**config.mk**
```make
export PLATFORM = asap7
export DESIGN_NAME = alu_mc
export DESIGN_NICKNAME = d
export VERILOG_FILES = /design/src/rtl/alu_mc.sv
export SDC_FILE = /design/constraint.sdc
export NUM_CORES = 1
export LEC_CHECK = 0
export ABC_AREA = 1
export BUFFER_PORTS_ARGS = -buffer_cell BUFx2_ASAP7_75t_R
export CAP_MARGIN = 20
export CORE_UTILIZATION = 30
export CORNER = BC
export DETAILED_ROUTE_END_ITERATION = 8
export PLACE_DENSITY = 0.47
export SYNTH_ARGS = -nofsm -noshare
export SYNTH_HDL_FRONTEND = slang
export SYNTH_SLANG_ARGS = --single-unit
export TNS_END_PERCENT = 50
```
**constraint.sdc**
```tcl
# times in ps, capacitances in fF
create_clock -name CLK -period 685 [get_ports CLK]
set_clock_uncertainty 5 [all_clocks]
set_input_delay 34.25 -clock CLK [delete_from_list [all_inputs] [get_ports CLK]]
set_output_delay 34.25 -clock CLK [all_outputs]
set_load 2 [all_outputs]
```
**src/rtl/alu_mc.sv**
```systemverilog
// alu_mc: multi-cycle execute-stage ALU with valid/ready handshakes.
//
// Single-cycle ops (shifts, add/sub, logic, set-less-than) complete one cycle
// after accept. MULU runs an iterative shift-add multiplier; DIVU (only when
// the ALU_DIV_EN macro is defined) runs a restoring divider on the same
// counter and datapath registers. Both iterative ops complete WIDTH cycles
// after accept. Without ALU_DIV_EN, opcode 12 is handled as an illegal op.
//
// Ports:
//   CLK        clock
//   RST        synchronous reset, active-high
//   in_valid   request valid
//   in_ready   unit can accept a request (IDLE)
//   aluop      operation code
//   ra, rb     operands (shift amount = rb[log2(WIDTH)-1:0])
//   out_valid  result valid (DONE)
//   out_ready  consumer accepts result
//   out        primary result (low product / quotient)
//   out_hi     high product / remainder, 0 for other ops
//   negative   out[WIDTH-1]
//   overflow   signed add/sub overflow, MULU high word non-zero,
//              DIVU by zero, illegal opcode
//   zero       out == 0
module alu_mc #(
  parameter int unsigned WIDTH = 32,
  parameter int unsigned OPW   = 4
) (
  input  logic             CLK,
  input  logic             RST,
  input  logic             in_valid,
  output logic             in_ready,
  input  logic [OPW-1:0]   aluop,
  input  logic [WIDTH-1:0] ra,
  input  logic [WIDTH-1:0] rb,
  output logic             out_valid,
  input  logic             out_ready,
  output logic [WIDTH-1:0] out,
  output logic [WIDTH-1:0] out_hi,
  output logic             negative,
  output logic             overflow,
  output logic             zero
);

  localparam int unsigned SW = $clog2(WIDTH);

  localparam logic [OPW-1:0] OP_SLL  = OPW'(0);
  localparam logic [OPW-1:0] OP_SRL  = OPW'(1);
  localparam logic [OPW-1:0] OP_SRA  = OPW'(2);
  localparam logic [OPW-1:0] OP_ADD  = OPW'(3);
  localparam logic [OPW-1:0] OP_SUB  = OPW'(4);
  localparam logic [OPW-1:0] OP_AND  = OPW'(5);
  localparam logic [OPW-1:0] OP_OR   = OPW'(6);
  localparam logic [OPW-1:0] OP_XOR  = OPW'(7);
  localparam logic [OPW-1:0] OP_NOR  = OPW'(8);
  localparam logic [OPW-1:0] OP_SLT  = OPW'(9);
  localparam logic [OPW-1:0] OP_SLTU = OPW'(10);
  localparam logic [OPW-1:0] OP_MULU = OPW'(11);
`ifdef ALU_DIV_EN
  localparam logic [OPW-1:0] OP_DIVU = OPW'(12);
`endif

  typedef enum logic [1:0] {
    IDLE,
    BUSY,
    DONE
  } state_t;

  state_t state, state_next;

  // Iterative datapath: hi_q/lo_q hold {partial product, multiplier} for
  // MULU and {remainder, dividend/quotient} for DIVU; opnd_q holds the
  // multiplicand or divisor.
  logic [WIDTH-1:0] hi_q, lo_q, opnd_q;
  logic [SW-1:0]    cnt_q;

  // Registered result and flags.
  logic [WIDTH-1:0] res_q, res_hi_q;
  logic             neg_q, ovf_q, zero_q;

  // Single-cycle decode.
  logic [WIDTH-1:0] sc_out, add_res, sub_res;
  logic             sc_ovf, is_iter;
  logic [SW-1:0]    shamt;

  // One iteration step.
  logic [WIDTH-1:0] st_hi_in, st_lo_in, st_opnd;
  logic [WIDTH-1:0] step_hi, step_lo;
  logic [WIDTH:0]   mul_sum;
  logic             fin_ovf;

`ifdef ALU_DIV_EN
  logic             is_div, div_q, st_div;
  logic [WIDTH:0]   div_shift, div_diff;
`endif

  assign in_ready  = (state == IDLE);
  assign out_valid = (state == DONE);
  assign out       = res_q;
  assign out_hi    = res_hi_q;
  assign negative  = neg_q;
  assign overflow  = ovf_q;
  assign zero      = zero_q;

  assign shamt   = rb[SW-1:0];
  assign add_res = ra + rb;
  assign sub_res = ra - rb;

  always_comb begin
    sc_out  = '0;
    sc_ovf  = 1'b0;
    is_iter = 1'b0;
`ifdef ALU_DIV_EN
    is_div  = 1'b0;
`endif
    case (aluop)
      OP_SLL:  sc_out = ra << shamt;
      OP_SRL:  sc_out = ra >> shamt;
      OP_SRA:  sc_out = $signed(ra) >>> shamt;
      OP_ADD: begin
        sc_out = add_res;
        sc_ovf = (ra[WIDTH-1] == rb[WIDTH-1]) && (add_res[WIDTH-1] != ra[WIDTH-1]);
      end
      OP_SUB: begin
        sc_out = sub_res;
        sc_ovf = (ra[WIDTH-1] != rb[WIDTH-1]) && (sub_res[WIDTH-1] != ra[WIDTH-1]);
      end
      OP_AND:  sc_out = ra & rb;
      OP_OR:   sc_out = ra | rb;
      OP_XOR:  sc_out = ra ^ rb;
      OP_NOR:  sc_out = ~(ra | rb);
      OP_SLT:  sc_out = WIDTH'($signed(ra) < $signed(rb));
      OP_SLTU: sc_out = WIDTH'(ra < rb);
      OP_MULU: is_iter = 1'b1;
`ifdef ALU_DIV_EN
      OP_DIVU: begin
        is_iter = 1'b1;
        is_div  = 1'b1;
      end
`endif
      // Illegal opcode: out=0, overflow=1 (zero follows from out).
      default: sc_ovf = 1'b1;
    endcase
  end

  // The first iteration step is applied on the accept edge straight from the
  // input operands, so the remaining WIDTH-1 steps in BUSY land the result
  // exactly WIDTH cycles after accept.
  always_comb begin
    if (state == IDLE) begin
      st_hi_in = '0;
      st_lo_in = ra;
      st_opnd  = rb;
    end else begin
      st_hi_in = hi_q;
      st_lo_in = lo_q;
      st_opnd  = opnd_q;
    end

    // Shift-add: conditionally add multiplicand to the high half, then shift
    // the whole {carry, hi, lo} right by one; multiplier bits leave from lo.
    mul_sum = {1'b0, st_hi_in} + (st_lo_in[0] ? {1'b0, st_opnd} : '0);
    step_hi = mul_sum[WIDTH:1];
    step_lo = {mul_sum[0], st_lo_in[WIDTH-1:1]};
    fin_ovf = (step_hi != '0);

`ifdef ALU_DIV_EN
    st_div = (state == IDLE) ? is_div : div_q;
    // Restoring step: shift the next dividend bit into the remainder and try
    // to subtract; bit WIDTH of the difference is the borrow. A zero divisor
    // naturally yields quotient all-ones and remainder equal to the dividend.
    div_shift = {st_hi_in, st_lo_in[WIDTH-1]};
    div_diff  = div_shift - {1'b0, st_opnd};
    if (st_div) begin
      fin_ovf = (st_opnd == '0);
      if (!div_diff[WIDTH]) begin
        step_hi = div_diff[WIDTH-1:0];
        step_lo = {st_lo_in[WIDTH-2:0], 1'b1};
      end else begin
        step_hi = div_shift[WIDTH-1:0];
        step_lo = {st_lo_in[WIDTH-2:0], 1'b0};
      end
    end
`endif
  end

  always_ff @(posedge CLK) begin
    if (RST) begin
      state <= IDLE;
    end else begin
      state <= state_next;
    end
  end

  always_comb begin
    state_next = state;
    case (state)
      IDLE: if (in_valid) state_next = is_iter ? BUSY : DONE;
      BUSY: if (cnt_q == '0) state_next = DONE;
      DONE: if (out_ready) state_next = IDLE;
      default: state_next = IDLE;
    endcase
  end

  always_ff @(posedge CLK) begin
    if (RST) begin
      hi_q     <= '0;
      lo_q     <= '0;
      opnd_q   <= '0;
      cnt_q    <= '0;
      res_q    <= '0;
      res_hi_q <= '0;
      neg_q    <= 1'b0;
      ovf_q    <= 1'b0;
      zero_q   <= 1'b0;
`ifdef ALU_DIV_EN
      div_q    <= 1'b0;
`endif
    end else begin
      case (state)
        IDLE: begin
          if (in_valid) begin
            if (is_iter) begin
              hi_q   <= step_hi;
              lo_q   <= step_lo;
              opnd_q <= rb;
              cnt_q  <= SW'(WIDTH - 2);
`ifdef ALU_DIV_EN
              div_q  <= is_div;
`endif
            end else begin
              res_q    <= sc_out;
              res_hi_q <= '0;
              neg_q    <= sc_out[WIDTH-1];
              ovf_q    <= sc_ovf;
              zero_q   <= (sc_out == '0);
            end
          end
        end
        BUSY: begin
          hi_q  <= step_hi;
          lo_q  <= step_lo;
          cnt_q <= cnt_q - 1'b1;
          if (cnt_q == '0) begin
            res_q    <= step_lo;
            res_hi_q <= step_hi;
            neg_q    <= step_lo[WIDTH-1];
            ovf_q    <= fin_ovf;
            zero_q   <= (step_lo == '0);
          end
        end
        default: ;
      endcase
    end
  end

endmodule

```
## Yosys cells after proc, flatten, opt, wreduce, memory -nomap -nowiden

Cells that the tools add are included.

- Add/subtract/negate cells: 4
- $lt $le $gt $ge: 2
- Equality and inequality tests: 22
- Shift operators: 3
- Muxes and demuxes: 41
- Bitwise operators: 4
- Reductions and logical operators: 14

Operators with widths:

| operator | count |
|---|---|
| $mux 32 | 14 |
| $pmux 32 s11 | 1 |
| $pmux 32 s2 | 4 |
| $logic_not 32->1 | 2 |
| $lt 32x32->1 | 2 |
| $add 32x32->33 | 1 |
| $add 32x32->32 | 1 |
| $and 32x32->32 | 1 |
| $not 32->32 | 1 |
| $or 32x32->32 | 1 |
| $reduce_bool 32->1 | 1 |
| $shl 32x5->32 | 1 |
| $shr 32x5->32 | 1 |
| $sshr 32x5->32 | 1 |
| $sub 32x32->32 | 1 |
| $xor 32x32->32 | 1 |
| $eq 4x3->1 const B | 4 |
| $eq 4x4->1 const B | 4 |
| $mux 1 | 10 |
| $mux 5 | 2 |
| $pmux 5 s2 | 1 |
| $reduce_or 10->1 | 1 |
| $reduce_and 3->1 | 3 |
| $eq 4x2->1 const B | 2 |
| 18 further kinds | 29 |

- Register bits: 170
- Bits of input ports: 72
- Output and inout port bits: 69
- Logic and storage cells: 100

## Logic depth before layout (Yosys ltp)

Gate-level depths: netlist (run 1).

- Word-level depth: 7
- Gate-level depth with buffers: 25
- Mapped depth without buffers: 24

## Worst setup path after synthesis (run 1)

No wires, ideal clock.

- Kind: input to register
- Start: in rb[2]
- End: reg zero_q, in the netlist zero
- Library setup time: 15.4 ps
- Data arrival time: 398.3 ps
- Data required time: 664.6 ps
- Path slack: 266.3 ps
- Stages: 24
- Path buffers: 0
- Cells stage by stage: INVx1 > NAND2x1 > NAND2x1 > NAND2x1 > NAND2x1 > NAND2x1 > AND2x2 > OA21x2 > OAI21x1 > INVx1 > OAI21x1 > INVx1 > FAx1 > NAND2x1 > OA21x2 > AND5x1 > NAND3x1 > AOI21x1 > NAND3x1 > NOR2x1 > NAND2x1 > NOR2x1 > NAND3x1 > AOI21x1

- Longest elaborated chain between the ends: 7
- Elaborated cells on any way between the ends: 16
- Those cells by class: add/sub (2); order compare (2); shift (3); mux (4); bitwise (4); reduce/logical (1)

RTL lines:

| what | line | text |
|---|---|---|
| start, declared | 34 | `input logic [WIDTH-1:0] rb,` |
| branches (longest 2 deep; another with $sub 32x32->32) | n/a |  |
| $pmux 32 s11 (*) | 115 | `case (aluop)` |
| $logic_not 32->1 (*) | 235 | `zero_q <= (sc_out == '0);` |
| $mux 1 (*) | 222 | `if (is_iter) begin` |
| $mux 1 (*) | 221 | `if (in_valid) begin` |
| $pmux 1 s2 (*) | 219 | `case (state)` |
| end signal, assigned | 235 |  |
| end signal, assigned | 248 | `zero_q <= (step_lo == '0);` |
| end, declared | 78 | `logic neg_q, ovf_q, zero_q;` |

Mark *: on every way between the ends. The select of a mux whose other input is x is not followed.
A chain may end at the register's enable or synchronous reset.

## Final worst setup path (run 1)

- Start: reg state[0]
- End: reg ovf_q, in the netlist overflow

- Longest elaborated chain between the ends: 7
- Elaborated cells on any way between the ends: 15
- Those cells by class: add/sub (1); eq/ne (4); mux (6); reduce/logical (4)

RTL lines:

| what | line | text |
|---|---|---|
| start, declared | 68 | `state_t state, state_next;` |
| start signal, assigned | 190 | `state <= state_next;` |
| $logic_not 2->1 | 149, 219 |  |
| $mux 32 | 149 | `if (state == IDLE) begin` |
| $mux 32 | 161 | `mul_sum = {1'b0, st_hi_in} + (st_lo_in[0] ? {1'b0, st_opnd} : '0);` |
| $add 32x32->33 | 161 |  |
| $reduce_bool 32->1 | 164 | `fin_ovf = (step_hi != '0);` |
| $mux 1 | 243 | `if (cnt_q == '0) begin` |
| $pmux 1 s2 | 219 |  |
| end signal, assigned | 234 | `ovf_q <= sc_ovf;` |
| end signal, assigned | 247 | `ovf_q <= fin_ovf;` |
| end, declared | 78 |  |

Parallel ways exist; a longest one is shown, timed or not. The select of a mux whose other input is x is not followed.

==> report_table.html, run 1 <==
<table>
<tr><th>Metric</th><th>Value</th></tr>
<tr><th colspan="2">Min path</th></tr>
<tr><td>Hold wc startpoint</td><td>rb[6]</td></tr>
<tr><td>Hold Crit Depth</td><td>5</td></tr>
<tr><td>Hold Path Sink</td><td>opnd_q[6]$_SDFFE_PP0P_</td></tr>
<tr><td>Worst min-delay path category</td><td>in -&gt; reg</td></tr>
<tr><th colspan="2">Final layout</th></tr>
<tr><td>Most common library cell in the layout ignoring fill and taps</td><td>NAND2x1_ASAP7_75t_R</td></tr>
<tr><td>Commonest cells after routing, fill and taps aside</td><td>NAND2x1_ASAP7_75t_R (582), INVx1_ASAP7_75t_R (450), NOR2x1_ASAP7_75t_R (414), AO21x1_ASAP7_75t_R (391), AOI21x1_ASAP7_75t_R (373)</td></tr>
<tr><td>Layout Area Growth over Synthesis</td><td>4.901%</td></tr>
<tr><td>NumNets Final</td><td>approximately 3,700</td></tr>
<tr><td>Fraction of final layout cells with drive strength greater than 1</td><td>just under 20%</td></tr>
<tr><td>Number of antenna repair diodes</td><td>0</td></tr>
<tr><td>Final std cells w/o fill</td><td>slightly below 4,000</td></tr>
<tr><th colspan="2">Drt</th></tr>
<tr><td>Number of detailed-routing iterations run before antenna repair</td><td>4</td></tr>
<tr><td>Antenna violation net count after detailed routing</td><td>0</td></tr>
<tr><td>Initial DRC Count</td><td>570</td></tr>
<tr><td>Routed via count divided by cell count</td><td>approximately 8.1</td></tr>
<tr><td>DRT Wirelength</td><td>roughly 14,000 microns</td></tr>
<tr><td>DRC violations left</td><td>0</td></tr>
<tr><td>Vias</td><td>between 30,000 and 40,000</td></tr>
<tr><td>Wire length per cell</td><td>~3.4 microns</td></tr>
<tr><th colspan="2">STA</th></tr>
<tr><td>Max-slew headroom at the worst pin</td><td>-6.759%</td></tr>
<tr><td>Shortest period the worst path allows</td><td>between 500 and 600 ps</td></tr>
<tr><td>Transition at the pin with the smallest max-transition slack</td><td>approximately 340 ps</td></tr>
<tr><td>Hold violation count in the final report</td><td>0</td></tr>
<tr><td>Setup TNS</td><td>0 ps</td></tr>
<tr><td>Period utilization</td><td>between 70% and 80%</td></tr>
<tr><td>Slew Viols, Final</td><td>24</td></tr>
<tr><td>Number of setup violations in the final report</td><td>0</td></tr>
<tr><td>Max frequency</td><td>1947 MHz</td></tr>
<tr><td>Final setup margin</td><td>approximately 170 ps</td></tr>
<tr><td>Worst-case hold slack</td><td>around 2.3 ps</td></tr>
<tr><td>Unrepaired setup endpoints after global routing</td><td>no</td></tr>
<tr><th colspan="2">Critical path</th></tr>
<tr><td>Critical path buffers and inverters</td><td>1</td></tr>
<tr><td>Top delay family on crit path</td><td>simple AND/OR/NAND/NOR gates</td></tr>
<tr><td>End of the worst register-to-register path</td><td>overflow$_SDFFE_PP0P_</td></tr>
<tr><td>Setup CP Type</td><td>reg -&gt; reg</td></tr>
<tr><td>Endpoint type of the worst setup path</td><td>flop</td></tr>
<tr><td>Longest individual stage delay on the worst path</td><td>slightly below 70 ps</td></tr>
<tr><td>Worst reg-to-reg path cell count</td><td>20</td></tr>
<tr><td>Required arrival time at the worst endpoint</td><td>roughly 730 ps</td></tr>
<tr><td>Setup slack, reg-to-reg</td><td>between 150 and 200 ps</td></tr>
<tr><td>Maximum fanout encountered on the critical timing path</td><td>40</td></tr>
<tr><td>CP cell instances</td><td>BUFx3 &gt; NAND3x1 &gt; NAND2x1 &gt; NAND2x1 &gt; NOR2x1 &gt; FAx1 &gt; OAI21x1 &gt; AOI21x1 &gt; OAI21x1 &gt; NAND2x1 &gt; NAND2x2 &gt; NAND2x1 &gt; NAND2x1 &gt; NAND2x1 &gt; NOR3x1 &gt; NAND2x1 &gt; NOR2x1 &gt; NAND2x1 &gt; AOI21x1 &gt; AOI21x1</td></tr>
<tr><td>Critical-path top delay cell</td><td>DFFHQNx2_ASAP7_75t_R</td></tr>
<tr><td>Top cell by count, worst path</td><td>NAND2x1_ASAP7_75t_R</td></tr>
<tr><td>CP startpoint kind</td><td>flop</td></tr>
<tr><td>Worst EP arrival</td><td>roughly 560 ps</td></tr>
<tr><td>Worst reg2reg startpoint</td><td>state[0]$_SDFFE_PP0P_</td></tr>
<tr><th colspan="2">Clocking</th></tr>
<tr><td>Number of gates given a new drive strength after cts</td><td>0</td></tr>
<tr><td>Max clock buf depth</td><td>2</td></tr>
<tr><td>Cell at the root of the clock tree</td><td>BUFx8_ASAP7_75t_R</td></tr>
<tr><td>Clock insertion delay at the later pin of the skew report</td><td>~80 ps</td></tr>
<tr><td>Clock tree from TritonCTS</td><td>built</td></tr>
<tr><td>CTS clk-pin slew, worst paths</td><td>between 10 and 15 ps</td></tr>
<tr><td>Sinks on Clock Net</td><td>roughly 170</td></tr>
<tr><td>H-Tree Depth</td><td>4</td></tr>
<tr><td>Number of buffers inserted during clock tree synthesis</td><td>17</td></tr>
<tr><td>Post-CTS setup buffer count</td><td>0</td></tr>
<tr><th colspan="2">Outcome</th></tr>
<tr><td>Violated checks</td><td>max-slew violations</td></tr>
<tr><td>Status</td><td>finished, violations left</td></tr>
<tr><th colspan="2">Floorplanning</th></tr>
<tr><td>Starting utilization of the core area</td><td>30.27%</td></tr>
<tr><td>Horizontal die dimension</td><td>approximately 37 microns</td></tr>
<tr><td>Area of the die</td><td>~1400 sq um</td></tr>
<tr><td>Core Footprint</td><td>~1200 sq um</td></tr>
<tr><td>Overall die height</td><td>about 37 microns</td></tr>
<tr><td>Row count</td><td>roughly 130</td></tr>
<tr><td>Number of I/O pins</td><td>141</td></tr>
<tr><th colspan="2">Logic synthesis</th></tr>
<tr><td>Flip-flop and latch count after synthesis</td><td>around 170</td></tr>
<tr><td>Number of cells produced by synthesis</td><td>about 3,600</td></tr>
<tr><td>Net count after synthesis</td><td>approximately 3,700</td></tr>
<tr><td>Leading register cell type out of synthesis</td><td>DFFHQNx1_ASAP7_75t_R</td></tr>
<tr><td>Syn Std Cell Area</td><td>368.9 sq um</td></tr>
<tr><td>Part of the Yosys area used for sequential elements</td><td>between 10% and 20%</td></tr>
<tr><td>Mapped Avg Cell Area</td><td>0.1027 sq um</td></tr>
<tr><td>Synthesis Warnings</td><td>1</td></tr>
<tr><td>Proportion of synthesized flip-flops having asynchronous set or reset</td><td>0%</td></tr>
<tr><td>Number of distinct standard cells referenced by the synthesized netlist</td><td>a little over 40</td></tr>
<tr><th colspan="2">Placed design</th></tr>
<tr><td>Worst slack after detailed placement</td><td>between 150 and 200 ps</td></tr>
<tr><td>Weighted congestion reported at the end of routability-driven placement</td><td>0.6587</td></tr>
<tr><td>Buffers on Ports</td><td>140</td></tr>
<tr><td>Post-Place Cells</td><td>approximately 4,000</td></tr>
<tr><td>Detailed-placement wirelength estimate</td><td>around 11,000 microns</td></tr>
<tr><th colspan="2">GRT</th></tr>
<tr><td>Largest net degree at the start of global routing</td><td>74</td></tr>
<tr><td>Total GRT Usage</td><td>between 10% and 20%</td></tr>
<tr><td>Wire length of the first global-routing pass</td><td>~19,000 microns</td></tr>
<tr><td>Remaining global-route overflow</td><td>0</td></tr>
<tr><td>Vias in the first global route</td><td>about 27,000</td></tr>
<tr><th colspan="2">Power</th></tr>
<tr><td>Sequential group share of total power</td><td>around a quarter</td></tr>
<tr><td>Static Leak</td><td>246.7 nW</td></tr>
<tr><td>Pint</td><td>0.9977 mW</td></tr>
<tr><td>Peak VDD IR</td><td>about 2.0 mV</td></tr>
<tr><td>Switching pwr</td><td>between 0.6 and 0.7 mW</td></tr>
<tr><td>Share of total power in combinational logic</td><td>43.6%</td></tr>
<tr><td>Portion of total power attributed to the clock network</td><td>between 30% and 40%</td></tr>
<tr><td>Cell Pwr Density</td><td>between 4000 and 5000 nW/um^2</td></tr>
<tr><td>Fraction of power spent switching nets</td><td>around 40%</td></tr>
<tr><th colspan="2">Flow run</th></tr>
<tr><td>Number of maximum-capacitance violations</td><td>0</td></tr>
</table>
==> cell type report <==
| class | instances | area [sq um] |
|---|---|---|
| Timing Repair Buffer | 207 | 15.82 |
| Sequential cell | 169 | 49.31 |
| Tap cell | 323 | 9.419 |
| Multi-Input combinational cell | 2759 | 283.0 |
| Clock buffer | 26 | 7.946 |
| Fill cell | 6314 | 831.8 |
| Inverter | 463 | 20.46 |
| Clock inverter | 6 | 1.035 |
==> worst reg2reg max path: cells and delay by family (launching register included) <==
family / cells / stage delay, ps
buf+inv: 1 / 47
flops: 1 / 69
compound gates: 5 / 75
simple gates: 13 / 271
fa+ha+maj: 1 / 36
==> worst max path at each step <==
stage                          startpoint               endpoint  slack (ps)  cells after the start
finish              state[0]$_SDFFE_PP0P_  overflow$_SDFFE_PP0P_         171                     20
global route        state[1]$_SDFFE_PP0P_  overflow$_SDFFE_PP0P_         150                     20
CTS                 state[1]$_SDFFE_PP0P_  overflow$_SDFFE_PP0P_         174                     20
detailed placement  state[1]$_SDFFE_PP0P_  overflow$_SDFFE_PP0P_         175                     20
global placement    state[1]$_SDFFE_PP0P_  overflow$_SDFFE_PP0P_         180                     20
floorplan                           rb[2]      zero$_SDFFE_PP0P_         266                     24
==> cell families after synthesis <==
logic type,count (synthesis),synth area share [%]
xor gates and xnor gates,73,3.174
and+or+nand+nor,1433,36.77
DFF,169,13.36
adders and majority gates,14,0.5770
buffers and inverters,664,9.943
AOI/OAI and AO/OA,1239,36.17
==> per-layer routing <==
metal | routed length, microns | GRT usage (%) | share of wire [%]
M6 | 2 | 0 | 0.015
M5 | 268 | 1.797 | 2.0
M3 | 6415 | 22.51 | 47
M2 | 5701 | 28.39 | 42
M4 | 1155 | 2.866 | 8.5
M7 | 0 | 0 | 0
==> power by group through the flow <==
stage	logic, mW	registers (mW)	clock network, mW
final	0.722	0.405	0.531
after global routing	0.747	0.406	0.551
after CTS	0.713	0.406	0.537
after detailed placement	0.709	0.417	0
after global placement	0.710	0.417	0
after floorplan	0.596	0.414	0
==> sequential cells by signal, indices dropped and copies added (netlist names) <==
| name | cells |
|---|---|
| overflow | 1 |
| zero | 1 |
| out | 32 |
| cnt_q | 5 |
| state | 2 |
| lo_q | 32 |
| hi_q | 32 |
| opnd_q | 32 |
| out_hi | 32 |
==> stage by stage <==
stage | utilization [%] | power, mW | instance area, sq um
floorplan | - | 1.010 | 368.9
global placement | 30.79 | 1.127 | 375.3
detailed placement | 30.79 | 1.126 | 375.3
CTS | 31.64 | 1.656 | 385.6
global route | 31.75 | 1.704 | 387.0
finish | 31.75 | 1.659 | 387.0
==> synthesized netlist by cell type (all sizes together), types with 16 or more instances <==
| cell type | count | area, sq um |
|---|---|---|
| AOI21 | 373 | 43.51 |
| AND2 | 215 | 18.81 |
| INV | 463 | 20.37 |
| XOR2 | 61 | 9.783 |
| NOR3 | 17 | 2.726 |
| OA21 | 85 | 8.675 |
| AO22 | 16 | 2.100 |
| AO21 | 391 | 34.20 |
| OAI21 | 289 | 33.71 |
| DFFHQN | 169 | 49.28 |
| BUF | 201 | 16.32 |
| OA211 | 44 | 5.132 |
| NAND3 | 95 | 15.50 |
| NOR2 | 426 | 37.91 |
| NAND2 | 596 | 52.95 |
| AND3 | 49 | 4.287 |
==> timing repair <==
| action | CTS | global route |
|---|---|---|
| hold buffers | 18 | 19 |
| endpoints found under the setup margin | 0 | 0 |
| endpoints found under the hold margin | 18 | 17 |
(Power assumes the default switching activity.)
==> run 2, diff against run 1 <==
- clock period: 685 -> 485 ps (I/O delays scaled with it)
==> run 2 against run 1 <==
Net effect:
- flip-flop and latch count did not move
- fmax grew 8.9%
- clock-buffer cell count fell by 1
- register-to-register slack got worse by 160 ps
- global-route usage grew 0.24 points
- the flow now finishes without violations
- first-iteration DRC count is 6.3% lower
- critical path type unchanged
- critical path depth is 1 lower
==> report_table.html, run 2 (same netlist as run 1, synthesis figures left out) <==
<table>
<tr><th>Metric</th><th>Value</th></tr>
<tr><th colspan="2">Drt</th></tr>
<tr><td>Antenna violation net count after detailed routing</td><td>0 (unchanged)</td></tr>
<tr><td>Vias</td><td>32,340 (+1.3%)</td></tr>
<tr><td>Initial DRC Count</td><td>534 (-6.3%)</td></tr>
<tr><td>DRT Wirelength</td><td>13,820 microns (+2.0%)</td></tr>
<tr><td>Wire length per cell</td><td>3.432 microns (+0.17%)</td></tr>
<tr><td>Routed via count divided by cell count</td><td>8.030 (-0.53%)</td></tr>
<tr><td>DRC violations left</td><td>0 (unchanged)</td></tr>
<tr><td>Number of detailed-routing iterations run before antenna repair</td><td>4 (unchanged)</td></tr>
<tr><th colspan="2">STA</th></tr>
<tr><td>Unrepaired setup endpoints after global routing</td><td>no</td></tr>
<tr><td>Shortest period the worst path allows</td><td>471.4 ps (-42.17 ps)</td></tr>
<tr><td>Hold violation count in the final report</td><td>0 (unchanged)</td></tr>
<tr><td>Worst-case hold slack</td><td>2.491 ps (+0.1438 ps)</td></tr>
<tr><td>Period utilization</td><td>97.19% (+22 points)</td></tr>
<tr><td>Max frequency</td><td>2121 MHz (+8.9%)</td></tr>
<tr><td>Transition at the pin with the smallest max-transition slack</td><td>290.3 ps (-51.31 ps)</td></tr>
<tr><td>Max-slew headroom at the worst pin</td><td>9.276% (+16 points)</td></tr>
<tr><td>Setup TNS</td><td>0 ps (unchanged)</td></tr>
<tr><td>Slew Viols, Final</td><td>0 (-100%)</td></tr>
<tr><td>Number of setup violations in the final report</td><td>0 (unchanged)</td></tr>
<tr><td>Final setup margin</td><td>13.60 ps (-157.8 ps)</td></tr>
<tr><th colspan="2">GRT</th></tr>
<tr><td>Largest net degree at the start of global routing</td><td>104 (+41%)</td></tr>
<tr><td>Total GRT Usage</td><td>11.70% (+0.24 points)</td></tr>
<tr><td>Vias in the first global route</td><td>26,730 (+0.64%)</td></tr>
<tr><td>Wire length of the first global-routing pass</td><td>18,980 microns (+1.9%)</td></tr>
<tr><td>Remaining global-route overflow</td><td>0 (unchanged)</td></tr>
<tr><th colspan="2">Power</th></tr>
<tr><td>Power, Total</td><td>2.363 mW (+42%)</td></tr>
<tr><td>Fraction of power spent switching nets</td><td>39.99% (+0.16 points)</td></tr>
<tr><td>Switching pwr</td><td>0.9451 mW (+43%)</td></tr>
<tr><td>Peak VDD IR</td><td>2.443 mV (+22%)</td></tr>
<tr><td>Share of total power in combinational logic</td><td>44.4% (+0.8 points)</td></tr>
<tr><td>Static Leak</td><td>253.9 nW (+2.9%)</td></tr>
<tr><td>Pint</td><td>1.418 mW (+42%)</td></tr>
<tr><td>Cell Pwr Density</td><td>6001 nW/um^2 (+40%)</td></tr>
<tr><td>Portion of total power attributed to the clock network</td><td>31.4% (-0.6 points)</td></tr>
<tr><td>Sequential group share of total power</td><td>24.2% (-0.2 points)</td></tr>
<tr><th colspan="2">Floorplanning</th></tr>
<tr><td>Core Footprint</td><td>1219 sq um (unchanged)</td></tr>
<tr><td>Starting utilization of the core area</td><td>30.27% (unchanged)</td></tr>
<tr><td>Row count</td><td>129 (unchanged)</td></tr>
<tr><td>Number of I/O pins</td><td>141 (unchanged)</td></tr>
<tr><td>Area of the die</td><td>1374 sq um (unchanged)</td></tr>
<tr><td>Horizontal die dimension</td><td>37.07 microns (unchanged)</td></tr>
<tr><td>Overall die height</td><td>37.07 microns (unchanged)</td></tr>
<tr><th colspan="2">Critical path</th></tr>
<tr><td>CP startpoint kind</td><td>flop</td></tr>
<tr><td>Maximum fanout encountered on the critical timing path</td><td>40 (unchanged)</td></tr>
<tr><td>Worst reg-to-reg path cell count</td><td>19 (-5.0%)</td></tr>
<tr><td>Worst EP arrival</td><td>513 ps (-43 ps)</td></tr>
<tr><td>Endpoint type of the worst setup path</td><td>flop</td></tr>
<tr><td>Required arrival time at the worst endpoint</td><td>527 ps (-201 ps)</td></tr>
<tr><td>Setup CP Type</td><td>reg -&gt; reg</td></tr>
<tr><th colspan="2">Final layout</th></tr>
<tr><td>Number of antenna repair diodes</td><td>0 (unchanged)</td></tr>
<tr><td>Most common library cell in the layout ignoring fill and taps</td><td>NAND2x1_ASAP7_75t_R</td></tr>
<tr><td>Fraction of final layout cells with drive strength greater than 1</td><td>21.49% (+1.6 points)</td></tr>
<tr><td>NumNets Final</td><td>3,767 (+2.0%)</td></tr>
<tr><td>Final std cells w/o fill</td><td>4,027 (+1.9%)</td></tr>
<tr><td>Finished layout cell area</td><td>393.9 sq um (+1.8%)</td></tr>
<tr><td>Commonest cells after routing, fill and taps aside</td><td>NAND2x1_ASAP7_75t_R (582), INVx1_ASAP7_75t_R (450), NOR2x1_ASAP7_75t_R (414), AO21x1_ASAP7_75t_R (391), AOI21x1_ASAP7_75t_R (373)</td></tr>
<tr><td>Layout Area Growth over Synthesis</td><td>6.762%</td></tr>
<tr><td>Fraction of the core area covered by cells at the end of the flow</td><td>32.32% (+0.56 points)</td></tr>
<tr><th colspan="2">Clocking</th></tr>
<tr><td>Number of buffers inserted during clock tree synthesis</td><td>17 (unchanged)</td></tr>
<tr><td>Clock insertion delay at the later pin of the skew report</td><td>77 ps (-3 ps)</td></tr>
<tr><td>H-Tree Depth</td><td>4 (unchanged)</td></tr>
<tr><td>Number of gates given a new drive strength after cts</td><td>0 (unchanged)</td></tr>
<tr><td>Cell at the root of the clock tree</td><td>BUFx8_ASAP7_75t_R</td></tr>
<tr><td>CTS clk-pin slew, worst paths</td><td>12 ps (-2 ps)</td></tr>
<tr><td>Sinks on Clock Net</td><td>169 (unchanged)</td></tr>
<tr><td>Clock tree from TritonCTS</td><td>built</td></tr>
<tr><td>Max clock buf depth</td><td>2 (unchanged)</td></tr>
<tr><th colspan="2">Outcome</th></tr>
<tr><td>Status</td><td>finished, final reports clean</td></tr>
<tr><th colspan="2">Flow run</th></tr>
<tr><td>Number of maximum-capacitance violations</td><td>0 (unchanged)</td></tr>
<tr><th colspan="2">Placed design</th></tr>
<tr><td>Buffers on Ports</td><td>140 (unchanged)</td></tr>
<tr><td>Weighted congestion reported at the end of routability-driven placement</td><td>0.6709 (+1.9%)</td></tr>
<tr><td>Post-Place Cells</td><td>3,918 (+0.88%)</td></tr>
<tr><td>Detailed-placement wirelength estimate</td><td>11,350 microns (+2.1%)</td></tr>
<tr><td>Total placed instance area</td><td>379.7 sq um (+1.2%)</td></tr>
<tr><td>Worst slack after detailed placement</td><td>42.21 ps (-133.0 ps)</td></tr>
<tr><th colspan="2">Min path</th></tr>
<tr><td>Hold Crit Depth</td><td>5 (unchanged)</td></tr>
<tr><td>Worst min-delay path category</td><td>in -&gt; reg</td></tr>
</table>
==> run 2: power groups by stage <==
stage | sequential [mW] | combinational [mW] | clock, mW
after global routing | 0.572 | 1.08 | 0.770
after CTS | 0.572 | 1.03 | 0.751
final | 0.572 | 1.05 | 0.743
after detailed placement | 0.588 | 1.02 | 0
after global placement | 0.588 | 1.02 | 0
after floorplan | 0.584 | 0.842 | 0
==> run 2: final timing paths <==
kind / from / to / slack (ps)
worst max register to register: state[1]$_SDFFE_PP0P_ / overflow$_SDFFE_PP0P_ / 14
worst min register to register: opnd_q[20]$_SDFFE_PP0P_ / opnd_q[20]$_SDFFE_PP0P_ / 32
worst max-delay path: state[1]$_SDFFE_PP0P_ / overflow$_SDFFE_PP0P_ / 14
worst min-delay path: rb[5] / opnd_q[5]$_SDFFE_PP0P_ / 2
==> run 2: timing repair <==
item / 4_1_cts / 5_1_grt
setup buffers: 0 / 4
endpoints found under the setup margin: 0 / 1
endpoints found under the hold margin: 42 / 19
hold buffers: 54 / 19
==> run 2: area by class of cell <==
| class | count | area [sq um] |
|---|---|---|
| clock buffers | 25 | 7.800 |
| clock inverters | 7 | 0.6998 |
| flip-flops and latches | 169 | 49.31 |
| repair buffers | 281 | 23.17 |
| inverters | 463 | 20.46 |
| fillers | 6207 | 824.9 |
| well taps | 323 | 9.419 |
| multi-input cells | 2759 | 283.0 |
==> run 2: per-layer routing <==
metal | share of wire [%] | wire length [microns] | global-route usage [%] | vias up
M7 | 0 | 0 | 0 | -
M6 | 0.029 | 4 | 0 | 0
M5 | 2.0 | 281 | 1.874 | 4
M4 | 8.7 | 1208 | 2.918 | 189
M3 | 49 | 6779 | 23.87 | 1896
M2 | 40 | 5547 | 27.89 | 18360
M1 | - | - | - | 11890
==> run 2: worst max-delay path: stages (launching register included) <==
cell	delay, ps
DFFHQNx2_ASAP7_75t_R	61
BUFx24_ASAP7_75t_R	30
NAND3x1_ASAP7_75t_R	34
OAI21x1_ASAP7_75t_R	21
NAND2x1_ASAP7_75t_R	23
NAND2x1_ASAP7_75t_R	13
NAND2x1_ASAP7_75t_R	19
NOR2x1_ASAP7_75t_R	22
NAND2x1_ASAP7_75t_R	19
NOR2x1_ASAP7_75t_R	14
INVx1_ASAP7_75t_R	15
NOR3x1_ASAP7_75t_R	15
NOR2x1_ASAP7_75t_R	12
XOR2x2_ASAP7_75t_R	29
NOR2x1_ASAP7_75t_R	10
NAND2x1_ASAP7_75t_R	10
NOR2x1_ASAP7_75t_R	12
NAND2x1_ASAP7_75t_R	13
AOI21x1_ASAP7_75t_R	9
AOI21x1_ASAP7_75t_R	11
